==> src/rtl/c17_lane_pipe_if.sv <==
// c17_lane_pipe_if: valid/ready handshake, per-lane c17 pins and toggle counter of c17_lane_pipe
interface c17_lane_pipe_if #(
  parameter int LANES = 4,
  parameter int CNT_W = 16
);
  logic in_valid, in_ready, out_valid, out_ready, clr_cnt;
  logic [LANES-1:0] N1, N2, N3, N6, N7, N22, N23;
  logic [CNT_W-1:0] toggle_cnt;
  modport master (
    output in_valid, N1, N2, N3, N6, N7, out_ready, clr_cnt,
    input in_ready, out_valid, N22, N23, toggle_cnt
  );
  modport slave (
    input in_valid, N1, N2, N3, N6, N7, out_ready, clr_cnt,
    output in_ready, out_valid, N22, N23, toggle_cnt
  );
endinterface

==> src/rtl/c17_lane_pipe.sv <==
// c17_lane_pipe: LANES independent c17 slices behind a 1/2-stage valid/ready pipe with a saturating output-toggle counter
module c17_lane_pipe #(
  parameter int LANES = 4,
  parameter int PIPE = 2,
  parameter int CNT_W = 16
) (
  input logic CK,
  input logic RST,
  c17_lane_pipe_if.slave bus
);
  logic [LANES-1:0] n8, n9, n10, n11, n12, d22, d23, q22, q23;
  logic [2*LANES-1:0] last;
  logic [CNT_W-1:0] cnt;
  logic vo, load_o, load_1, src_v, xfer;
  always_comb begin
    n10 = ~(bus.N3 & bus.N6);
    n11 = ~(bus.N1 & bus.N3);
    n12 = ~(bus.N2 & n10);
    n8 = ~n10;
    n9 = ~(bus.N2 | bus.N7);
  end
  assign load_o = ~vo | bus.out_ready;
  assign xfer = vo & bus.out_ready;
  generate
    if (PIPE == 2) begin : g_two
      logic v1;
      logic [LANES-1:0] s8, s9, s11, s12;
      assign load_1 = ~v1 | load_o;
      assign src_v = v1;
      assign d22 = ~(s11 & s12);
      assign d23 = ~(s8 | s9);
      always_ff @(posedge CK or posedge RST)
        if (RST) v1 <= 1'b0;
        else if (load_1) v1 <= bus.in_valid;
      always_ff @(posedge CK)
        if (load_1 && bus.in_valid) begin
          s8 <= n8;
          s9 <= n9;
          s11 <= n11;
          s12 <= n12;
        end
    end else if (PIPE == 1) begin : g_one
      assign load_1 = load_o;
      assign src_v = bus.in_valid;
      assign d22 = ~(n11 & n12);
      assign d23 = ~(n8 | n9);
    end else begin : g_bad
      $error("c17_lane_pipe: PIPE must be 1 or 2");
    end
  endgenerate
  always_ff @(posedge CK or posedge RST)
    if (RST) begin
      vo <= 1'b0;
      q22 <= '0;
      q23 <= '0;
    end else if (load_o) begin
      vo <= src_v;
      q22 <= src_v ? d22 : q22;
      q23 <= src_v ? d23 : q23;
    end
  // last survives clr_cnt so the toggle history stays continuous across clears
  always_ff @(posedge CK or posedge RST)
    if (RST) begin
      cnt <= '0;
      last <= '0;
    end else begin
      cnt <= bus.clr_cnt ? '0 : (xfer && {q22, q23} != last && cnt != '1) ? cnt + 1'b1 : cnt;
      last <= xfer ? {q22, q23} : last;
    end
  assign bus.in_ready = ~RST & load_1;
  assign bus.out_valid = vo;
  assign bus.N22 = q22;
  assign bus.N23 = q23;
  assign bus.toggle_cnt = cnt;
endmodule

==> src/flat_wrapper.sv <==
// flat-port wrapper written by rule: the top's interface ports become plain ports
module c17_lane_pipe_flat 
#(
  parameter int LANES = 4,
  parameter int PIPE = 2,
  parameter int CNT_W = 16
)
  (CK, RST, bus_in_valid, bus_N1, bus_N2, bus_N3, bus_N6, bus_N7, bus_out_ready, bus_clr_cnt, bus_in_ready, bus_out_valid, bus_N22, bus_N23, bus_toggle_cnt);
  c17_lane_pipe_if #(.LANES(LANES), .CNT_W(CNT_W)) bus_i ();
  input logic CK;
  input logic RST;
  input wire logic [$bits(bus_i.in_valid)-1:0] bus_in_valid;
  input wire logic [$bits(bus_i.N1)-1:0] bus_N1;
  input wire logic [$bits(bus_i.N2)-1:0] bus_N2;
  input wire logic [$bits(bus_i.N3)-1:0] bus_N3;
  input wire logic [$bits(bus_i.N6)-1:0] bus_N6;
  input wire logic [$bits(bus_i.N7)-1:0] bus_N7;
  input wire logic [$bits(bus_i.out_ready)-1:0] bus_out_ready;
  input wire logic [$bits(bus_i.clr_cnt)-1:0] bus_clr_cnt;
  output wire logic [$bits(bus_i.in_ready)-1:0] bus_in_ready;
  output wire logic [$bits(bus_i.out_valid)-1:0] bus_out_valid;
  output wire logic [$bits(bus_i.N22)-1:0] bus_N22;
  output wire logic [$bits(bus_i.N23)-1:0] bus_N23;
  output wire logic [$bits(bus_i.toggle_cnt)-1:0] bus_toggle_cnt;
  assign bus_i.in_valid = bus_in_valid;
  assign bus_i.N1 = bus_N1;
  assign bus_i.N2 = bus_N2;
  assign bus_i.N3 = bus_N3;
  assign bus_i.N6 = bus_N6;
  assign bus_i.N7 = bus_N7;
  assign bus_i.out_ready = bus_out_ready;
  assign bus_i.clr_cnt = bus_clr_cnt;
  assign bus_in_ready = bus_i.in_ready;
  assign bus_out_valid = bus_i.out_valid;
  assign bus_N22 = bus_i.N22;
  assign bus_N23 = bus_i.N23;
  assign bus_toggle_cnt = bus_i.toggle_cnt;
  c17_lane_pipe #(.LANES(LANES), .PIPE(PIPE), .CNT_W(CNT_W)) u_core (.CK(CK), .RST(RST), .bus(bus_i));
endmodule
==> config.mk <==
export PLATFORM = asap7
export DESIGN_NAME = c17_lane_pipe_flat
export DESIGN_NICKNAME = d
export VERILOG_FILES = /design/src/rtl/c17_lane_pipe_if.sv /design/src/rtl/c17_lane_pipe.sv /design/src/flat_wrapper.sv
export SDC_FILE = /design/constraint.sdc
export NUM_CORES = 1
export LEC_CHECK = 0
export BUFFER_PORTS_ARGS = -buffer_cell BUFx2_ASAP7_75t_R
export CAP_MARGIN = 10
export CORE_ASPECT_RATIO = 1.4
export CORE_UTILIZATION = 25
export CORNER = TC
export CTS_CLUSTER_DIAMETER = 15
export DETAILED_ROUTE_END_ITERATION = 16
export GPL_ROUTABILITY_DRIVEN = 0
export HOLD_SLACK_MARGIN = 5.0
export PLACE_DENSITY_LB_ADDON = 0.08
export SLEW_MARGIN = 5
export SYNTH_ARGS = -nofsm -noshare
export SYNTH_HDL_FRONTEND = slang
export SYNTH_SLANG_ARGS = --single-unit
==> constraint.sdc <==
# times in ps, capacitances in fF
create_clock -name CK -period 833 [get_ports CK]
set_input_delay 0 -clock CK [delete_from_list [all_inputs] [get_ports CK]]
set_output_delay 0 -clock CK [all_outputs]
set_load 1 [all_outputs]
==> impl_metrics.ini, run 1 <==
[timing]
hold_violations = 0
max_slew_margin_pct = 47.7
finalCriticalPeriod_ps = 336
rsz0062_at_grt = no
setup_viol = 0
skew_ps = 3.96
worstMarginPinSlew_ps = 167
final.setup.tns_ps = 0
fmax_mhz = 2970
maxSlewViolCount = 0
period_share_pct = 40.4
setup_ws_ps = 497
hold_ws_ps = 6.88

[flow_run]
drv_cap = 0

[layout]
drive_gt1_share_pct = 43.3
final_area_sq_um = 52.8
fill_cells = 778
area_growth_pct = 39.3
final_util_pct = 35.6
multiInputGateArea_sq_um = 18.3
nets = 452
antenna_cells = 0
seq_area_sq_um = 17.6

[synth]
synth_cell_type_count = 30
syn_inst = 263
yosys_warnings = 1
syn_area_sq_um = 37.9
syn_area_per_cell_sq_um = 0.144
synth_seq_cells = 50
ys_seq_area_share_pct = 46.4

[setup_path]
crit_fanout = 7
critPathLaunch = u_core.bus.toggle_cnt[1]
crit_arrival_ps = 379
crit_path_end_kind = flip-flop
crit_path_start_kind = flip-flop
cp.required_ps = 876
r2r-start = u_core.bus.toggle_cnt[1]
critPathKind = reg -> reg

[global_routing]
grt_max_degree = 36
m3_usage_pct = 11.9
grt_pass1_wl_mm = 1.40
grt.busiest_layer = M3
track_usage_pct = 5.31
use_m2_pct = 10.2
grt_pass1_vias = 2912
overflow = 0
use_m4_pct = 2.05

[routing]
drt_first_pass_iters = 2
wl_per_cell_um = 1.60
drc = 0
route.m3.wl_um = 465
wl_um = 854
m4_length_um = 64
vias = 2884
ant_nets = 0
avgViaCountPerCell = 5.41
drt-m2-wl_um = 303
initialDrtViolationCount = 24

[floorplanning]
row_count = 53
start_util_pct = 25.5
die_x_um = 12.4
die_h_um = 16.6
core_area_sq_um = 148
dieArea_sq_um = 205
io_pins = 51

[placement]
dpl_worst_slack_ps = 501
dpl.hpwl_um = 632
portBuffers = 50
dpl_cell_area_sq_um = 45.5

[cts]
cts_resized = 0
clock_sinks = 50
cts-root-buf = BUFx4
cts_setup_buffers = 0
clk_path_buf_depth = 2
clock_latency_ps = 60
numCtsBuffers = 5
h-tree-depth = 2
clkSlewWorstSetupHoldPaths_ps = 30
cts_tree = built
holdBufCountCts = 80

[power_and_ir_drop]
ir_drop_mv = 0.881
p_leak_nw = 38.7
p_per_area_nw_per_um2 = 3670

[hold_path]
min_path_type = in -> async

[status]
status = finished, final reports clean
[layout by cell type (no fill, tap or decap)]
master	instances
BUFx2	131
DFFASRHQNx1	34
TIEHIx1	34
INVx1	30
AND3x1	28
OR3x1	18
NAND2x1	17
OA21x2	17
AOI21x1	16
DFFHQNx1	16
AO21x1	14
NOR2x1	9
XOR2x2	8
XNOR2x2	8
OR4x1	7
AND2x2	6
OAI21x1	6
BUFx4	5
OR5x1	4
AND5x1	3
OR2x2	2
NOR3x1	2
AND4x1	2
OA211x2	2
BUFx24	2
NAND3x1	1
AOI22x1	1
AO31x2	1
OA31x2	1
NAND2x2	1
BUFx3	1
[critical path, cell delays in order, from the launching register on]
cell,delay [ps]
DFFASRHQNx1,84
OR5x1,74
OR3x1,43
OR5x1,57
OR4x1,48
NAND2x2,12
[power by group]
group	internal (mW)	switching, mW
Sequential	0.0696	0.00928
Combinational	0.0334	0.0221
Clock	0.0348	0.0244
[worst paths after layout]
path / endpoint / slack (ps) / depth (start not counted)
worst max-delay path: u_core.bus.toggle_cnt[14] / 497 / 5
worst min-delay path: u_core.last[1] / 7 / 5
worst max register to register: u_core.bus.toggle_cnt[14] / 497 / 5
worst min register to register: u_core.g_two.s8[3] / 51 / 1
max in group asynchronous: u_core.bus.toggle_cnt[14] / 796 / 5
min in group CK: u_core.g_two.v1 / 10 / 6
[kinds of logic (layout without fill, tap and decap cells)]
| kind of cell | after synthesis | in the layout | synth area share (%) |
|---|---|---|---|
| other cells | 1 | 34 | 0.116 |
| flops | 50 | 50 | 46.4 |
| xor+xnor | 16 | 16 | 6.78 |
| compound gates | 58 | 58 | 16.8 |
| simple gates | 100 | 100 | 24.7 |
| buf+inv | 38 | 169 | 5.24 |
[through the flow]
| step | instances | total power, mW |
|---|---|---|
| detailed placement | 445 | 0.130 |
| global route | 533 | 0.201 |
| finish | 533 | 0.194 |
| floorplan | 296 | 0.119 |
| CTS | 532 | 0.195 |
| global placement | 445 | 0.130 |
[flip-flops by register name (all words and copies together), names as in the netlist, 4 cells and up]
register,cells
u_core.g_two.s8,4
u_core.g_two.s11,4
u_core.bus.N22,4
u_core.bus.N23,4
u_core.g_two.s12,4
u_core.g_two.s9,4
u_core.bus.toggle_cnt,16
u_core.last,8
[routing by layer]
layer	vias up	share of wire (%)
M1	1193	-
M2	1570	35
M5	0	2.3
M7	-	0
M6	0	0
M3	104	54
M4	17	7.5
[layout make-up]
class | count | area share (%)
Timing Repair Buffer | 132 | 18.3
Inverter | 30 | 2.49
Sequential cell | 50 | 33.3
Clock buffer | 7 | 2.63
Tap cell | 106 | 5.86
Multi-Input combinational cell | 174 | 34.7
Tie cell | 34 | 2.82
[cell usage after synthesis]
master | instances | area [sq um]
INVx1 | 30 | 1.31
BUFx3 | 1 | 0.0875
XOR2x2 | 8 | 1.28
OA31x2 | 1 | 0.219
OA211x2 | 2 | 0.233
NAND2x2 | 1 | 0.146
OAI21x1 | 6 | 0.700
AO31x2 | 1 | 0.233
OA21x2 | 17 | 1.74
DFFASRHQNx1 | 34 | 12.9
AO21x1 | 14 | 1.22
AND5x1 | 3 | 0.350
NOR3x1 | 2 | 0.321
AND3x1 | 28 | 2.45
OR5x1 | 4 | 0.467
OR3x1 | 18 | 1.57
OR2x2 | 2 | 0.175
NAND3x1 | 1 | 0.160
NOR2x1 | 9 | 0.787
AOI21x1 | 16 | 1.87
AOI22x1 | 1 | 0.146
BUFx2 | 6 | 0.437
DFFHQNx1 | 16 | 4.67
TIEHIx1 | 1 | 0.0437
AND4x1 | 2 | 0.204
AND2x2 | 6 | 0.525
OR4x1 | 7 | 0.714
NAND2x1 | 17 | 1.49
BUFx6f | 1 | 0.146
XNOR2x2 | 8 | 1.28
(Power assumes the default switching activity.)
==> inputs of run 2 (changes only) <==
Settings changed: ABC_AREA set to 1.
Clock period 833 ps to 350 ps, I/O delays scaled along.
==> impl_metrics.ini, run 2 <==
[setup_path]
crit_arrival_ps = 363
cp.required_ps = 394
reg2reg_slack_ps = 31
critPathKind = reg -> reg
crit_path_start_kind = flip-flop
crit_fanout = 6
crit_path_end_kind = flip-flop

[cts]
cts_resized = 0
clock_sinks = 50
cts-root-buf = BUFx4
cts_setup_buffers = 0
cts_tree = built
clock_latency_ps = 59
clk_path_buf_depth = 2
holdBufCountCts = 82
clkSlewWorstSetupHoldPaths_ps = 29
numCtsBuffers = 5
h-tree-depth = 2

[floorplanning]
start_util_pct = 25.7
row_count = 55
die_h_um = 17.2
dieArea_sq_um = 221
core_area_sq_um = 160
io_pins = 51
die_x_um = 12.8

[timing]
fmax_mhz = 3130
setup_ws_ps = 30.5
finalCriticalPeriod_ps = 319
final.setup.tns_ps = 0
max_slew_margin_pct = 57.4
skew_ps = 3.39
period_share_pct = 91.3
maxSlewViolCount = 0
rsz0062_at_grt = no
hold_violations = 0
setup_viol = 0
worstMarginPinSlew_ps = 136
hold_ws_ps = 6.99

[routing]
ant_nets = 0
avgViaCountPerCell = 5.15
wl_per_cell_um = 1.43
drt_first_pass_iters = 2
wl_um = 830
initialDrtViolationCount = 11
vias = 2995
drc = 0

[layout]
area_growth_pct = 36.6
seq_area_sq_um = 17.6
layout_common_cells = 133 x BUFx2, 46 x NAND2x1, 42 x INVx1
final_area_sq_um = 56.3
largest_reg_flops = 16
fill_cells = 836
final_util_pct = 35.1
nets = 496
drive_gt1_share_pct = 42.4
multiInputGateArea_sq_um = 20.8
antenna_cells = 0
layout_commonest_cell = BUFx2
final_cells = 582

[placement]
dp_cells = 492
dpl_worst_slack_ps = 33.8
portBuffers = 50
dpl.hpwl_um = 631
dpl_cell_area_sq_um = 49.2

[flow_run]
drv_cap = 0

[synth]
synth_cell_type_count = 23
yosys_warnings = 1
syn_area_per_cell_sq_um = 0.137
synth_seq_cells = 50
netlist_top_cells_area = DFFASRHQNx1 31%, DFFHQNx1 11%, NAND2x1 9.8%, OAI21x1 6.8%, NOR2x1 5.7%
syn_inst = 300
synth_commonest_cells = 46 x NAND2x1, 42 x INVx1, 34 x DFFASRHQNx1
synth_ff_type = DFFASRHQNx1
syn_area_sq_um = 41.2
synth_top_area_cell = DFFASRHQNx1
synth_top_area_share_pct = 31.3
synthArstFlopShare_pct = 68.0
yosysMostFrequentCell = NAND2x1
ys_seq_area_share_pct = 42.6

[power_and_ir_drop]
ir_drop_mv = 2.42
p_leak_nw = 40.7
internal_power_mw = 0.312
clkPwrFrac_pct = 25.3
switching_power_mw = 0.146
p_per_area_nw_per_um2 = 8140
p_seq_share_pct = 41.1
total_power_mw = 0.458
p_comb_share_pct = 33.6
p_sw_share_pct = 31.9

[global_routing]
grt_max_degree = 35
grt_pass1_vias = 2999
overflow = 0
track_usage_pct = 4.89
grt_pass1_wl_mm = 1.38

[status]
status = finished, final reports clean

[hold_path]
min_path_type = in -> async
[run 2: worst paths after layout]
path,cells past startpoint,endpoint,start
worst min-delay path,5,u_core.bus.out_valid,RST
min in group CK,5,u_core.bus.toggle_cnt[5],bus_clr_cnt
worst min register to register,2,u_core.g_two.s11[2],u_core.g_two.s11[2]
worst max-delay path,9,u_core.bus.toggle_cnt[15],u_core.bus.toggle_cnt[0]
max in group asynchronous,5,u_core.bus.toggle_cnt[4],RST
worst max register to register,9,u_core.bus.toggle_cnt[15],u_core.bus.toggle_cnt[0]
[run 2: cell families (layout without fill, tap and decap cells)]
kind of cell	after synthesis	in the layout	share of synthesized area, %
AND/OR/NAND/NOR	101	101	23.3
AO/OA/AOI/OAI	76	76	19.2
buffers and inverters	51	190	6.65
flip-flops	50	50	42.6
XOR/XNOR	21	21	8.18
other	1	34	0.106
[run 2: critical path, stage by stage, from the launching register on]
cell         delay [ps]
DFFASRHQNx1          83
NOR2x2               33
NAND2x2              30
NOR2x2               22
AOI21x1              23
INVx1                19
NOR2x1               41
NAND2x1              18
AOI21x1              14
BUFx2                19
[run 2: area by class of cell]
class	instances	share of cell area [%]
Multi-Input combinational cell	198	37.1
Timing Repair Buffer	137	17.9
Inverter	45	3.58
Clock buffer	7	1.81
Tap cell	110	5.70
Sequential cell	50	31.2
Tie cell	34	2.64
Clock inverter	1	0.130
[run 2: per-layer routing]
metal	global-route usage, %	wire length [um]	up-vias
M1	-	-	1248
M4	1.99	52	20
M2	9.19	301	1641
M3	11.0	453	86
M7	0	0	-
M5	1.43	23	0
M6	0	0	0
[run 2: power groups by stage]
stage | Sequential (mW) | Combinational (mW) | Clock [mW]
after floorplan | 0.191 | 0.113 | 0
after detailed placement | 0.193 | 0.135 | 0
after CTS | 0.188 | 0.156 | 0.119
after global placement | 0.193 | 0.136 | 0
after global routing | 0.190 | 0.163 | 0.124
final | 0.188 | 0.154 | 0.116
==> inputs of run 3 (changes only) <==
Settings changed: CORE_UTILIZATION 25 to 52.
Clock period 350 ps to 280 ps, I/O delays scaled along.
==> impl_metrics.ini, run 3 (synthesis results as in run 2) <==
[setup_path]
crit_path_frequent_cell = BUFx2
crit_path_start_kind = flip-flop
critPathLaunch = u_core.bus.out_valid
max_stage_delay_ps = 75
critPathKind = reg -> reg
cpLargestDelayFamily = buffers and inverters
crit_path_end_kind = flip-flop
crit_arrival_ps = 318
crit_fanout = 16
reg2reg_slack_ps = 10
crit_slowest_cell = DFFASRHQNx1
path_buf_inv = 3
cp.required_ps = 328
r2r.worst_path.cells = 7
r2r-start = u_core.bus.out_valid
timing.rr.end = u_core.g_two.s9[2]
crit_path_cell_trace = NOR2x1 -> AO21x1 -> BUFx3 -> OR3x1 -> BUFx2 -> OAI21x1 -> BUFx2

[floorplanning]
row_count = 38
start_util_pct = 53.9
io_pins = 51
core_area_sq_um = 76.5
die_h_um = 12.5
die_x_um = 9.52
dieArea_sq_um = 119

[routing]
wl_per_cell_um = 1.46
drt_first_pass_iters = 4
ant_nets = 0
avgViaCountPerCell = 5.66
wl_um = 828
route.m3.wl_um = 470
m4_length_um = 65
vias = 3204
drc = 0
drt-m2-wl_um = 259
initialDrtViolationCount = 50

[layout]
drive_gt1_share_pct = 44.5
layout_commonest_cell = BUFx2
largest_reg_flops = 16
area_growth_pct = 38.1
final_cells = 566
multiInputGateArea_sq_um = 20.8
antenna_cells = 0
nets = 514
layout_common_cells = 141 x BUFx2, 46 x NAND2x1, 42 x INVx1
fill_cells = 389
seq_area_sq_um = 17.6

[placement]
portBuffers = 50
dpl.hpwl_um = 550
dp_cells = 471
dpl_worst_slack_ps = 16.4

[timing]
finalCriticalPeriod_ps = 270
setup_viol = 0
skew_ps = 7.02
worstMarginPinSlew_ps = 135
fmax_mhz = 3700
setup_ws_ps = 9.75
max_slew_margin_pct = 57.9
hold_violations = 0
period_share_pct = 96.5
maxSlewViolCount = 0
rsz0062_at_grt = no
final.setup.tns_ps = 0

[cts]
cts-root-buf = BUFx2
cts_resized = 0
cts_tree = built
clock_latency_ps = 60
numCtsBuffers = 5
clk_path_buf_depth = 2
clkSlewWorstSetupHoldPaths_ps = 46
h-tree-depth = 2
clock_sinks = 50

[flow_run]
drv_cap = 0

[global_routing]
grt_max_degree = 35
grt_pass1_wl_mm = 1.37
m3_usage_pct = 22.2
use_m2_pct = 15.6
use_m4_pct = 2.97
track_usage_pct = 9.11
overflow = 0
grt_pass1_vias = 3179
grt.busiest_layer = M3

[hold_path]
timing.hold.worst.start = bus_clr_cnt
holdPathStages = 5
min_path_type = in -> reg
min_to = u_core.bus.toggle_cnt[15]

[power_and_ir_drop]
p_per_area_nw_per_um2 = 10100
p_leak_nw = 43.6
total_power_mw = 0.575
ir_drop_mv = 3.70

[status]
status = finished, final reports clean
run 3: where the power goes:
group / switching, mW / internal [mW] / total, mW
sequential: 0.0270 / 0.206 / 0.233
combinational: 0.0862 / 0.114 / 0.200
clock: 0.0709 / 0.0709 / 0.142
run 3: final cells by class:
type	count	share of cell area (%)
clock buffer	7	1.77
clock inverter	1	0.179
tie	34	2.62
inverter	45	3.54
tap	76	3.90
sequential	50	30.9
timing repair buffer	155	20.5
multi-input combinational	198	36.7
run 3: metrics by stage:
step | area [sq um] | utilization [%] | hold WS [ps]
2_1_floorplan | 42.6 | - | -3.23
3_5_place_dp | 49.4 | 64.6 | 20.6
6_report | 56.9 | 74.4 | 6.55
3_3_place_gp | 49.4 | 64.6 | 19.7
5_1_grt | 56.9 | 74.4 | 5.50
4_1_cts | 56.8 | 74.3 | 5.02
run 3: worst register-to-register path, stage by stage, from the launching register on:
cell and delay [ps]:
DFFASRHQNx1 75, NOR2x1 31, AO21x1 32, BUFx3 34
OR3x1 36, BUFx2 21, OAI21x1 8, BUFx2 23
run 3: worst max-delay path by stage:
stage | cells after the start | slack (ps) | to
2_1_floorplan | 8 | -10 | u_core.bus.toggle_cnt[3]
3_3_place_gp | 9 | 18 | u_core.bus.toggle_cnt[10]
3_5_place_dp | 9 | 16 | u_core.bus.toggle_cnt[15]
4_1_cts | 9 | 10 | u_core.bus.toggle_cnt[10]
5_1_grt | 9 | 0.7 | u_core.bus.toggle_cnt[15]
6_report | 7 | 10 | u_core.g_two.s9[2]
run 3: repair_timing:
action	CTS	global route
hold buffers	86	0
endpoints found under the setup margin	0	4
setup buffers	0	1
hold endpoints to repair	68	0
run 3: per-layer routing:
layer / share of wire (%) / vias to the layer above
M7: 0 / -
M6: 0 / 0
M5: 3.9 / 0
M4: 7.9 / 34
M3: 57 / 151
M2: 31 / 1735
M1: - / 1284
